[src/rtl/jpeg_out_pkg.sv]
// -----------------------------------------------------------------------------
// jpeg_out_pkg
// Shared definitions for the JPEG output scheduler: FSM state encoding, MCU
// geometry for both picture types, and the frame-buffer pixel size.
// Ports: none (package).
// -----------------------------------------------------------------------------
package jpeg_out_pkg;

    typedef enum logic [1:0] {
        IDLE  = 2'd0,
        RUN   = 2'd1,
        DRAIN = 2'd2
    } state_t;

    localparam int MCU_PIX_411 = 256;
    localparam int MCU_PIX_444 = 64;
    localparam int MCU_DIM_411 = 16;
    localparam int MCU_DIM_444 = 8;
    localparam int PIX_BYTES   = 4;

    // Index of the last pixel inside one MCU for the given picture type.
    function automatic logic [7:0] lastIdx(input logic isType411);
        return isType411 ? 8'(MCU_PIX_411 - 1) : 8'(MCU_PIX_444 - 1);
    endfunction

endpackage

[src/rtl/jpeg_out_fifo.sv]
// -----------------------------------------------------------------------------
// jpeg_out_fifo
// Small synchronous FIFO holding {address, data} write entries between the
// address stage and the frame-buffer write port. DEPTH must be a power of two
// so the pointers wrap naturally.
// Ports:
//   clk, rst      clock, asynchronous active-high reset
//   i_push        write i_data (ignored when full)
//   i_pop         drop the head entry (ignored when empty)
//   i_data        entry to store
//   o_data        head entry
//   o_empty       no entries held
//   o_count       number of entries held (0..DEPTH)
// -----------------------------------------------------------------------------
module jpeg_out_fifo #(
    parameter int WIDTH = 64,
    parameter int DEPTH = 4
) (
    input  logic                     clk,
    input  logic                     rst,
    input  logic                     i_push,
    input  logic                     i_pop,
    input  logic [WIDTH-1:0]         i_data,
    output logic [WIDTH-1:0]         o_data,
    output logic                     o_empty,
    output logic [$clog2(DEPTH):0]   o_count
);

    localparam int PTR_W = $clog2(DEPTH);
    localparam int CNT_W = PTR_W + 1;

    logic [WIDTH-1:0] r_mem [DEPTH];
    logic [PTR_W-1:0] r_wrPtr;
    logic [PTR_W-1:0] r_rdPtr;
    logic [CNT_W-1:0] r_count;
    logic             w_doPush;
    logic             w_doPop;

    assign w_doPush = i_push && (r_count != CNT_W'(DEPTH));
    assign w_doPop  = i_pop  && (r_count != '0);

    // Storage is cleared on reset so the head output reads zero afterwards.
    always_ff @(posedge clk or posedge rst) begin
        if (rst) begin
            for (int i = 0; i < DEPTH; i++) begin
                r_mem[i] <= '0;
            end
            r_wrPtr <= '0;
            r_rdPtr <= '0;
            r_count <= '0;
        end else begin
            if (w_doPush) begin
                r_mem[r_wrPtr] <= i_data;
                r_wrPtr        <= r_wrPtr + PTR_W'(1);
            end
            if (w_doPop) begin
                r_rdPtr <= r_rdPtr + PTR_W'(1);
            end
            case ({w_doPush, w_doPop})
                2'b10:   r_count <= r_count + CNT_W'(1);
                2'b01:   r_count <= r_count - CNT_W'(1);
                default: r_count <= r_count;
            endcase
        end
    end

    assign o_data  = r_mem[r_rdPtr];
    assign o_empty = (r_count == '0);
    assign o_count = r_count;

endmodule

[src/rtl/jpeg_out_sched.sv]
// -----------------------------------------------------------------------------
// jpeg_out_sched
// Output scheduler between the JPEG decoder pixel stream and a frame-buffer
// write port. Paces the decoder read strobe from buffer occupancy, tracks the
// MCU / in-MCU position of every pixel, turns it into a raster byte address,
// and issues one 32-bit write per pixel over a req/gnt handshake.
// Optional feature macro: JPEG_OUT_ALPHA_EN (forces the alpha byte of every
// written pixel, adds the cfg_alpha input).
// Ports:
//   clk, rst                 clock, asynchronous active-high reset
//   s_we/s_begin/s_end       decoder pixel valid, first and last pixel flags
//   s_data, s_type           pixel {r,g,b,x}, picture type (1 = 4:1:1)
//   s_next                   read strobe: a pixel may be transferred
//   cfg_base/stride/mcu_w    frame geometry, sampled on the begin pixel
//   cfg_alpha                alpha override (only with JPEG_OUT_ALPHA_EN)
//   m_req/m_gnt              write request / accepted
//   m_addr, m_data           head write entry
//   frame_done               one-cycle pulse when the frame has fully drained
//   err                      sticky protocol error
// -----------------------------------------------------------------------------
module jpeg_out_sched
    import jpeg_out_pkg::*;
#(
    parameter int ADDR_W     = 32,
    parameter int FIFO_DEPTH = 4
) (
    input  logic              clk,
    input  logic              rst,
    input  logic              s_we,
    input  logic              s_begin,
    input  logic              s_end,
    input  logic [31:0]       s_data,
    input  logic              s_type,
    output logic              s_next,
    input  logic [ADDR_W-1:0] cfg_base,
    input  logic [15:0]       cfg_stride,
    input  logic [12:0]       cfg_mcu_w,
`ifdef JPEG_OUT_ALPHA_EN
    input  logic [7:0]        cfg_alpha,
`endif
    output logic              m_req,
    input  logic              m_gnt,
    output logic [ADDR_W-1:0] m_addr,
    output logic [31:0]       m_data,
    output logic              frame_done,
    output logic              err
);

    localparam int CNT_W   = $clog2(FIFO_DEPTH) + 1;
    localparam int ENTRY_W = ADDR_W + 32;

    state_t            r_state;
    state_t            w_stateNext;
    logic [ADDR_W-1:0] r_base;
    logic [15:0]       r_stride;
    logic [12:0]       r_mcuW;
    logic              r_type;
    logic [7:0]        r_idx;
    logic [12:0]       r_mx;
    logic [15:0]       r_my;
    logic              r_err;
    logic              r_stgValid;
    logic [ADDR_W-1:0] r_stgAddr;
    logic [31:0]       r_stgData;

    logic [CNT_W-1:0]   w_count;
    logic               w_empty;
    logic [ENTRY_W-1:0] w_head;
    logic               w_ready;
    logic               w_accept;
    logic               w_take;
    logic               w_restart;
    logic               w_done;
    logic [31:0]        w_mb;
    logic [31:0]        w_px;
    logic [31:0]        w_py;
    logic [31:0]        w_line;
    logic [31:0]        w_col;
    logic [31:0]        w_pixOff;
    logic [31:0]        w_byteOff;
    logic [ADDR_W-1:0]  w_addrCalc;
    logic [31:0]        w_pixData;

    // Two free entries are required: one for the pixel being accepted and one
    // for the pixel already sitting in the address stage.
    assign w_ready   = ((r_state == IDLE) || (r_state == RUN)) &&
                       ((CNT_W'(FIFO_DEPTH) - w_count) >= CNT_W'(2));
    assign s_next    = w_ready && !rst;
    assign w_accept  = s_we && s_next;
    // In IDLE only a begin pixel is kept; any other accepted pixel is dropped.
    assign w_take    = w_accept && (s_begin || (r_state == RUN));
    assign w_restart = w_take && s_begin;

`ifdef JPEG_OUT_ALPHA_EN
    logic [7:0] r_alpha;
    logic [7:0] w_alphaSel;

    // The begin pixel already uses the freshly presented alpha value.
    always_comb begin
        w_alphaSel = s_begin ? cfg_alpha : r_alpha;
        w_pixData  = {s_data[31:8], (w_alphaSel != 8'h00) ? w_alphaSel : 8'hFF};
    end

    always_ff @(posedge clk or posedge rst) begin
        if (rst) begin
            r_alpha <= 8'h00;
        end else if (w_restart) begin
            r_alpha <= cfg_alpha;
        end
    end
`else
    assign w_pixData = s_data;
`endif

    // Raster byte address of the pixel the counters currently point at. All
    // arithmetic is done at 32 bits and truncated to the address width.
    always_comb begin
        w_mb       = r_type ? 32'(MCU_DIM_411) : 32'(MCU_DIM_444);
        w_px       = r_type ? 32'(r_idx[3:0]) : 32'(r_idx[2:0]);
        w_py       = r_type ? 32'(r_idx[7:4]) : 32'(r_idx[5:3]);
        w_line     = 32'(r_my) * w_mb + w_py;
        w_col      = 32'(r_mx) * w_mb + w_px;
        w_pixOff   = w_line * 32'(r_stride) + w_col;
        w_byteOff  = w_pixOff * 32'(PIX_BYTES);
        w_addrCalc = r_base + ADDR_W'(w_byteOff);
    end

    // Position counters and latched frame config. A begin pixel is pixel 0 of
    // a fresh frame, so after it the counters already point at pixel 1.
    always_ff @(posedge clk or posedge rst) begin
        if (rst) begin
            r_base   <= '0;
            r_stride <= '0;
            r_mcuW   <= '0;
            r_type   <= 1'b0;
            r_idx    <= '0;
            r_mx     <= '0;
            r_my     <= '0;
        end else if (w_restart) begin
            r_base   <= cfg_base;
            r_stride <= cfg_stride;
            r_mcuW   <= cfg_mcu_w;
            r_type   <= s_type;
            r_idx    <= 8'd1;
            r_mx     <= '0;
            r_my     <= '0;
        end else if (w_take) begin
            if (r_idx == lastIdx(r_type)) begin
                r_idx <= '0;
                if (r_mx == (r_mcuW - 13'd1)) begin
                    r_mx <= '0;
                    r_my <= r_my + 16'd1;
                end else begin
                    r_mx <= r_mx + 13'd1;
                end
            end else begin
                r_idx <= r_idx + 8'd1;
            end
        end
    end

    // Address stage: one register between acceptance and the FIFO push.
    always_ff @(posedge clk or posedge rst) begin
        if (rst) begin
            r_stgValid <= 1'b0;
            r_stgAddr  <= '0;
            r_stgData  <= '0;
        end else begin
            r_stgValid <= w_take;
            if (w_take) begin
                r_stgAddr <= w_restart ? cfg_base : w_addrCalc;
                r_stgData <= w_pixData;
            end
        end
    end

    // Sticky error: dropped pixel in IDLE, begin inside a frame, or a pixel
    // whose type disagrees with the type latched on the begin pixel.
    always_ff @(posedge clk or posedge rst) begin
        if (rst) begin
            r_err <= 1'b0;
        end else if ((w_accept && !w_take) ||
                     (w_accept && (r_state == RUN) && s_begin) ||
                     (w_take && !s_begin && (s_type != r_type))) begin
            r_err <= 1'b1;
        end
    end

    always_ff @(posedge clk or posedge rst) begin
        if (rst) begin
            r_state <= IDLE;
        end else begin
            r_state <= w_stateNext;
        end
    end

    // Frame sequencing; frame_done fires once the stage and FIFO are empty.
    always_comb begin
        w_stateNext = r_state;
        w_done      = 1'b0;
        case (r_state)
            IDLE: begin
                if (w_restart) begin
                    w_stateNext = s_end ? DRAIN : RUN;
                end
            end
            RUN: begin
                if (w_take && s_end) begin
                    w_stateNext = DRAIN;
                end
            end
            DRAIN: begin
                if (w_empty && !r_stgValid) begin
                    w_done      = 1'b1;
                    w_stateNext = IDLE;
                end
            end
            default: w_stateNext = IDLE;
        endcase
    end

    jpeg_out_fifo #(
        .WIDTH (ENTRY_W),
        .DEPTH (FIFO_DEPTH)
    ) u_fifo (
        .clk     (clk),
        .rst     (rst),
        .i_push  (r_stgValid),
        .i_pop   (m_gnt),
        .i_data  ({r_stgAddr, r_stgData}),
        .o_data  (w_head),
        .o_empty (w_empty),
        .o_count (w_count)
    );

    assign m_req      = !w_empty;
    assign m_addr     = w_head[ENTRY_W-1:32];
    assign m_data     = w_head[31:0];
    assign frame_done = w_done;
    assign err        = r_err;

endmodule

[config.mk]
export PLATFORM = ihp-sg13g2
export DESIGN_NAME = jpeg_out_sched
export DESIGN_NICKNAME = d
export VERILOG_FILES = /design/src/rtl/jpeg_out_pkg.sv /design/src/rtl/jpeg_out_fifo.sv /design/src/rtl/jpeg_out_sched.sv
export SDC_FILE = /design/constraint.sdc
export NUM_CORES = 2
export LEC_CHECK = 0
export ABC_AREA = 1
export BUFFER_PORTS_ARGS = -buffer_cell sg13g2_buf_2
export CORE_UTILIZATION = 27
export CTS_BUF_LIST = sg13g2_buf_2
export CTS_CLUSTER_DIAMETER = 30
export DETAILED_ROUTE_END_ITERATION = 6
export PLACE_DENSITY = 0.5
export SYNTH_ARGS = -nofsm -noshare
export SYNTH_HDL_FRONTEND = slang
export SYNTH_SLANG_ARGS = --single-unit
[constraint.sdc]
create_clock -name clk -period 11.1 [get_ports clk]
set_input_delay 1.11 -clock clk [delete_from_list [all_inputs] [get_ports clk]]
set_output_delay 1.11 -clock clk [all_outputs]
set_load 0.01 [all_outputs]
==> After elaboration in Yosys (flattened, before gate mapping) <==
Cells that the tools add are included.
W data, S select, Z words.
{ "classes": {"n_eq_ne": 11, "n_bitwise": 2, "n_lt_le_gt_ge": 4, "muxes": 30, "mul": 3, "reduce_logical": 34, "add_sub_neg": 13} }
{ "op_table": {"columns": ["cell", "count"], "rows": [
  ["$bwmux W256", 1],
  ["$mux W64", 3],
  ["$bmux W64 S2", 1],
  ["$demux W64 S2", 1],
  ["$mux W16", 4],
  ["$mux W13", 4],
  ["$add A32 B32 Y32", 1],
  ["$mux W32", 1],
  ["$mux W8", 4],
  ["$add A30 B19 Y30", 1],
  ["$mul A22 B16 Y30", 1],
  ["$add A21 B4 Y22", 1],
  ["$mul A16 B5 Y21", 1],
  ["$add A18 B4 Y19", 1],
  ["$mul A13 B5 Y18", 1],
  ["$add A16 B1 Y16 const B", 1],
  ["$logic_and A1 B1 Y1", 15],
  ["$add A13 B1 Y13 const B", 1],
  ["$eq A13 B13 Y1", 1],
  ["$sub A13 B1 Y13 const B", 1],
  ["$add A8 B1 Y8 const B", 1],
  ["$eq A8 B8 Y1", 1],
  ["$mux W2", 4],
  ["$mux W4", 2],
  ["other kinds (26)", 44]
]} }
{ "word_totals": {"output_inout_bits": 68, "regBits": 430, "wordCells": 116} }

==> Logic depth before layout (Yosys ltp) <==
{ "logic_depth": {"depth_word": 10, "depth_mapped": 65, "mapped_depth_nobuf": 63} }

==> Cells and area by module <==
From an unflattened synthesis, not the netlist that was laid out.
{ "hier_totals": {"cells_unflattened": 4480, "area_unflattened_um2": 59843.6} }
{ "modules_own_cells": {"columns": ["module", "area_each_um2", "cells_each", "n_inst", "seq_area_each_um2"], "rows": [
  ["jpeg_out_sched", 37467.2, 3174, 1, 8181.1],
  ["jpeg_out_fifo", 22376.4, 1306, 1, 12884.1]
]} }

==> Worst setup path before layout <==
No wires, ideal clock.
{ "synth_timing": {"kind": "input -> register", "from": "in rst", "to": "reg r_my[13]", "arrival_time_ps": 9986, "setup_time_ps": 130, "n_path_buf": 2, "cell_stages": 26, "slack_ps": 985, "cell_sequence": "inv_1 nand4_1 inv_1 nand2_1 inv_1 nand2_1 buf_1 inv_1 nand2_1 inv_1 nand2_1 inv_1 and3_1 buf_1 nand2_1 nor2_1 nand2_1 nor2b_1 nand2_1 nor2_1 nand2_1 nor2b_1 nand3_1 inv_1 a21oi_1 nor3_1"} }
{ "synth_via": {"elab_chain_len": 7, "elab_cells_between_ends": 10, "cone_classes": "mux (1); reduce/logical (9)"} }
{ "synth_rtl": {"columns": ["item", "line_no", "rtl"], "rows": [
  ["start, declared", "jpeg_out_sched.sv:28", "input logic rst,"],
  ["$logic_not A1 Y1 (no line) *", null, null],
  ["$logic_and A1 B1 Y1 *", "jpeg_out_sched.sv:88", "assign s_next = w_ready && !rst;"],
  ["net s_next", "jpeg_out_sched.sv:34", "output logic s_next,"],
  ["$logic_and A1 B1 Y1 *", "jpeg_out_sched.sv:89", "assign w_accept = s_we && s_next;"],
  ["$logic_and A1 B1 Y1 *", "jpeg_out_sched.sv:91", "assign w_take = w_accept && (s_begin || (r_state == RUN));"],
  ["$logic_and A1 B1 Y1", "jpeg_out_sched.sv:92", "assign w_restart = w_take && s_begin;"],
  ["$reduce_bool A2 Y1 (no line)", null, null],
  ["$reduce_and A3 Y1 (no line)", null, null],
  ["end signal, assigned", "jpeg_out_sched.sv:152", "r_my <= r_my + 16'd1;"],
  ["end, declared", "jpeg_out_sched.sv:60", "logic [15:0] r_my;"]
]} }
Mark *: on every way through the listed nets, which the timed path passes. The rest lies on a longest branch.
A chain may end at the register's enable or synchronous reset.

==> Final worst setup path <==
{ "layout_timing": {"from": "reg r_type", "to": "reg r_stgAddr[31]"} }
{ "layout_via": {"elab_chain_len": 7, "elab_cells_between_ends": 11, "cone_classes": "add/sub (4); mul (3); mux (4)"} }
{ "layout_rtl": {"columns": ["item", "line_no", "rtl"], "rows": [
  ["start, declared", "jpeg_out_sched.sv:57", "logic r_type;"],
  ["start signal, assigned", "jpeg_out_sched.sv:143", "r_type <= s_type;"],
  ["$mux W5", "jpeg_out_sched.sv:118", "w_mb = r_type ? 32'(MCU_DIM_411) : 32'(MCU_DIM_444);"],
  ["$mul A16 B5 Y21", "jpeg_out_sched.sv:121", "w_line = 32'(r_my) * w_mb + w_py;"],
  ["$add A21 B4 Y22", "jpeg_out_sched.sv:121", null],
  ["$mul A22 B16 Y30", "jpeg_out_sched.sv:123", "w_pixOff = w_line * 32'(r_stride) + w_col;"],
  ["$add A30 B19 Y30 *", "jpeg_out_sched.sv:123", null],
  ["$add A32 B32 Y32 *", "jpeg_out_sched.sv:125", "w_addrCalc = r_base + ADDR_W'(w_byteOff);"],
  ["$mux W32 *", "jpeg_out_sched.sv:171", "r_stgAddr <= w_restart ? cfg_base : w_addrCalc;"],
  ["end signal, assigned", "jpeg_out_sched.sv:171", null],
  ["end, declared", "jpeg_out_sched.sv:63", "logic [ADDR_W-1:0] r_stgAddr;"]
]} }
Every way passes the cells marked *; elsewhere a longest branch is shown, timed or not.

==> flow_summary.json <==
{
  "n_fill_cell": 14890,
  "final_cell_mix": "928 x nand2_1, 430 x dfrbpq_1, 414 x nor2_1",
  "required_ps": 11690,
  "fp.dieH_um": 499.1,
  "worst_setup_path_start_kind": "flop",
  "metal3_wirelength_um": 62710,
  "dp.final_hpwl_um": 105000,
  "start_util": 0.2720,
  "worstSetupPathType": "reg -> reg",
  "wirelength_metal2_um": 65240,
  "most_common_library_cell_in_the_layout_ignoring_fill_and_taps": "nand2_1",
  "grt_setup_unrepaired": "false",
  "detail_route.drc_violations": 0,
  "grt_max_degree": 17,
  "final_layout_size_suffix_gt1_frac": 0.1162,
  "yosysSeqAreaShare": 0.3622,
  "synth.distinct_cells": 36,
  "hold_class": "reg -> reg",
  "clock_tree.htree_level_count": 5,
  "core_mm2": 0.2138,
  "max_freq_ghz": 0.1778,
  "drt-wirelength-per-cell_um": 25.96,
  "crit_family": "simple AND/OR/NAND/NOR gates",
  "clk_latency_ps": 770,
  "critPathArrivalTime_ps": 6210,
  "num_tap_cells": 0,
  "dr.pass1.iters": 4,
  "synthesis.nets": 4552,
  "synth.area.top_cells": "dfrbpq_1 36%, nand2_1 12%, xor2_1 8.3%, xnor2_1 6.2%, a21oi_1 6.0%",
  "synthCells": 4452,
  "clkSinkCount": 430,
  "ys_seq_elements": 430,
  "totalWireLength_um": 129600,
  "post_cts.repair.setup_buffers": 0,
  "setup-violations-final": 0,
  "worst_clock_skew_ps": 92.62,
  "seqCellArea_mm2": 0.02107,
  "detail-route-antenna-nets": 0,
  "tritoncts": "done",
  "setup.worst_path.end_class": "flop",
  "routed-wl-metal4_um": 1596,
  "postCtsHoldBufs": 0,
  "route.vias.total": 28740,
  "worstPathMaxFanout": 8,
  "period_share": 0.5066,
  "drv_fanout": 1,
  "critPathBufInv": 4,
  "tightestPinTransition_ps": 504.2,
  "drtIter0Drc": 995,
  "slew_viol_final": 0,
  "yosys_warnings": 1,
  "cts_repair_resize_count": 0,
  "multi_input_comb_area_mm2": 0.03281,
  "final_period_minus_worst_setup_slack_ps": 5623,
  "first_global_vias": 29470,
  "clockRootBuffer": "buf_2",
  "critical_path.max_stage_delay_ps": 280,
  "post_drt_via_cell_ratio": 5.758,
  "timing.slew.headroom": 0.7989,
  "violations": "fanout limit",
  "path_clk_slew_ps": 40,
  "num_io_pins": 168,
  "num-nets-final": 4987,
  "synth_top_area_frac": 0.3622,
  "cts_buffer_depth": 4,
  "die_width_um": 499.1,
  "core.rowCount": 122,
  "antenna-diode-count": 0,
  "max_cap_violations": 0,
  "groute.usage.overall": 0.06634,
  "cts_made_buffers": 199,
  "grt_antenna_before_repair": 1,
  "slowest_stage": "buf_1",
  "design.die.area_mm2": 0.2491,
  "numPortBuffers": 167,
  "outcome": "complete, but fails checks",
  "gp_congestion": 0.4720,
  "synth_area_leader_cell": "dfrbpq_1",
  "syn_area_mm2": 0.05816,
  "layout-area-overhead-vs-synth_pct": 7.044,
  "worst_path_most_repeated_cell": "nand2_2",
  "synthesis.area_per_instance_um2": 13.06,
  "setup_tns_ps": 0,
  "grt.overflow.total": 0,
  "final-hold-violation-count": 0,
  "wire_length_of_the_first_global_routing_pass_um": 197400,
  "dominantRegCellSynth": "dfrbpq_1"
}
layer usage:
metal,track usage,share of wire
Metal2,0.1486,0.50
Metal3,0.1185,0.48
Metal4,0.0002317,0.012
Metal5,0,0.00020
worst register-to-register path, delay by kind of cell (launching register included):
family	cells	stage delay, ps
AO/OA/AOI/OAI	3	310
XOR/XNOR	9	1340
buffers and inverters	4	900
flip-flops	1	260
AND/OR/NAND/NOR	37	2650
final timing paths:
check	cells after the start	startpoint	slack, ps	endpoint
worst min-delay path	2	u_fifo.r_mem[123]	290	u_fifo.r_mem[123]
worst max register to register	53	r_type	5480	r_stgAddr[31]
worst max-delay path	53	r_type	5480	r_stgAddr[31]
min in group asynchronous	3	rst	1000	r_stgAddr[29]
max in group asynchronous	9	rst	8540	r_stgData[23]
worst min register to register	2	u_fifo.r_mem[123]	290	u_fifo.r_mem[123]
sequential cells by signal (all words and copies together), names as in the netlist, 3 cells and up:
name,flops
r_base,32
r_idx,8
r_mcuW,13
r_mx,13
r_my,16
r_stgAddr,32
r_stgData,32
r_stride,16
u_fifo.o_count,3
u_fifo.r_mem,256
Yosys cell counts (69+ instances only):
master / count
a21o_1: 69
a21oi_1: 384
a22oi_1: 94
buf_1: 204
dfrbpq_1: 430
inv_1: 334
nand2_1: 928
nand2_2: 93
nand2b_1: 80
nand3_1: 140
nor2_1: 414
nor2b_1: 70
o21ai_1: 373
xnor2_1: 247
xor2_1: 334
per-stage QoR:
step                      hold slack [ps]  worst slack [ps]  cell area [um2]  std cells    util
after global placement              272.7              5520            59660       4686  0.2790
after global routing                300.2              4767            62260       4992  0.2911
after floorplan                     260.5             984.8            58160       4452       -
final                               287.0              5477            62260       4992  0.2911
after CTS                           290.1              5420            62260       4992  0.2911
after detailed placement            276.2              5507            59660       4686  0.2790
layout make-up:
cell class / instances / area share
Inverter: 349 / 0.03145
Clock inverter: 97 / 0.01119
Timing Repair Buffer: 486 / 0.06152
Clock buffer: 209 / 0.03046
Multi-Input combinational cell: 3421 / 0.5270
Sequential cell: 430 / 0.3384
kinds of logic (layout without fill, tap and decap cells):
| family | Yosys count | in the layout | share of synthesized area |
|---|---|---|---|
| and+or+nand+nor | 1884 | 1884 | 0.2577 |
| xor gates and xnor gates | 581 | 581 | 0.1450 |
| AOI/OAI and AO/OA | 929 | 929 | 0.1529 |
| buffers and inverters | 601 | 1141 | 0.07366 |
| muxes | 27 | 27 | 0.008424 |
| DFF | 430 | 430 | 0.3622 |
Power is not shown: default switching activity piles up to over one toggle a cycle in this logic, so the estimate is an artifact.
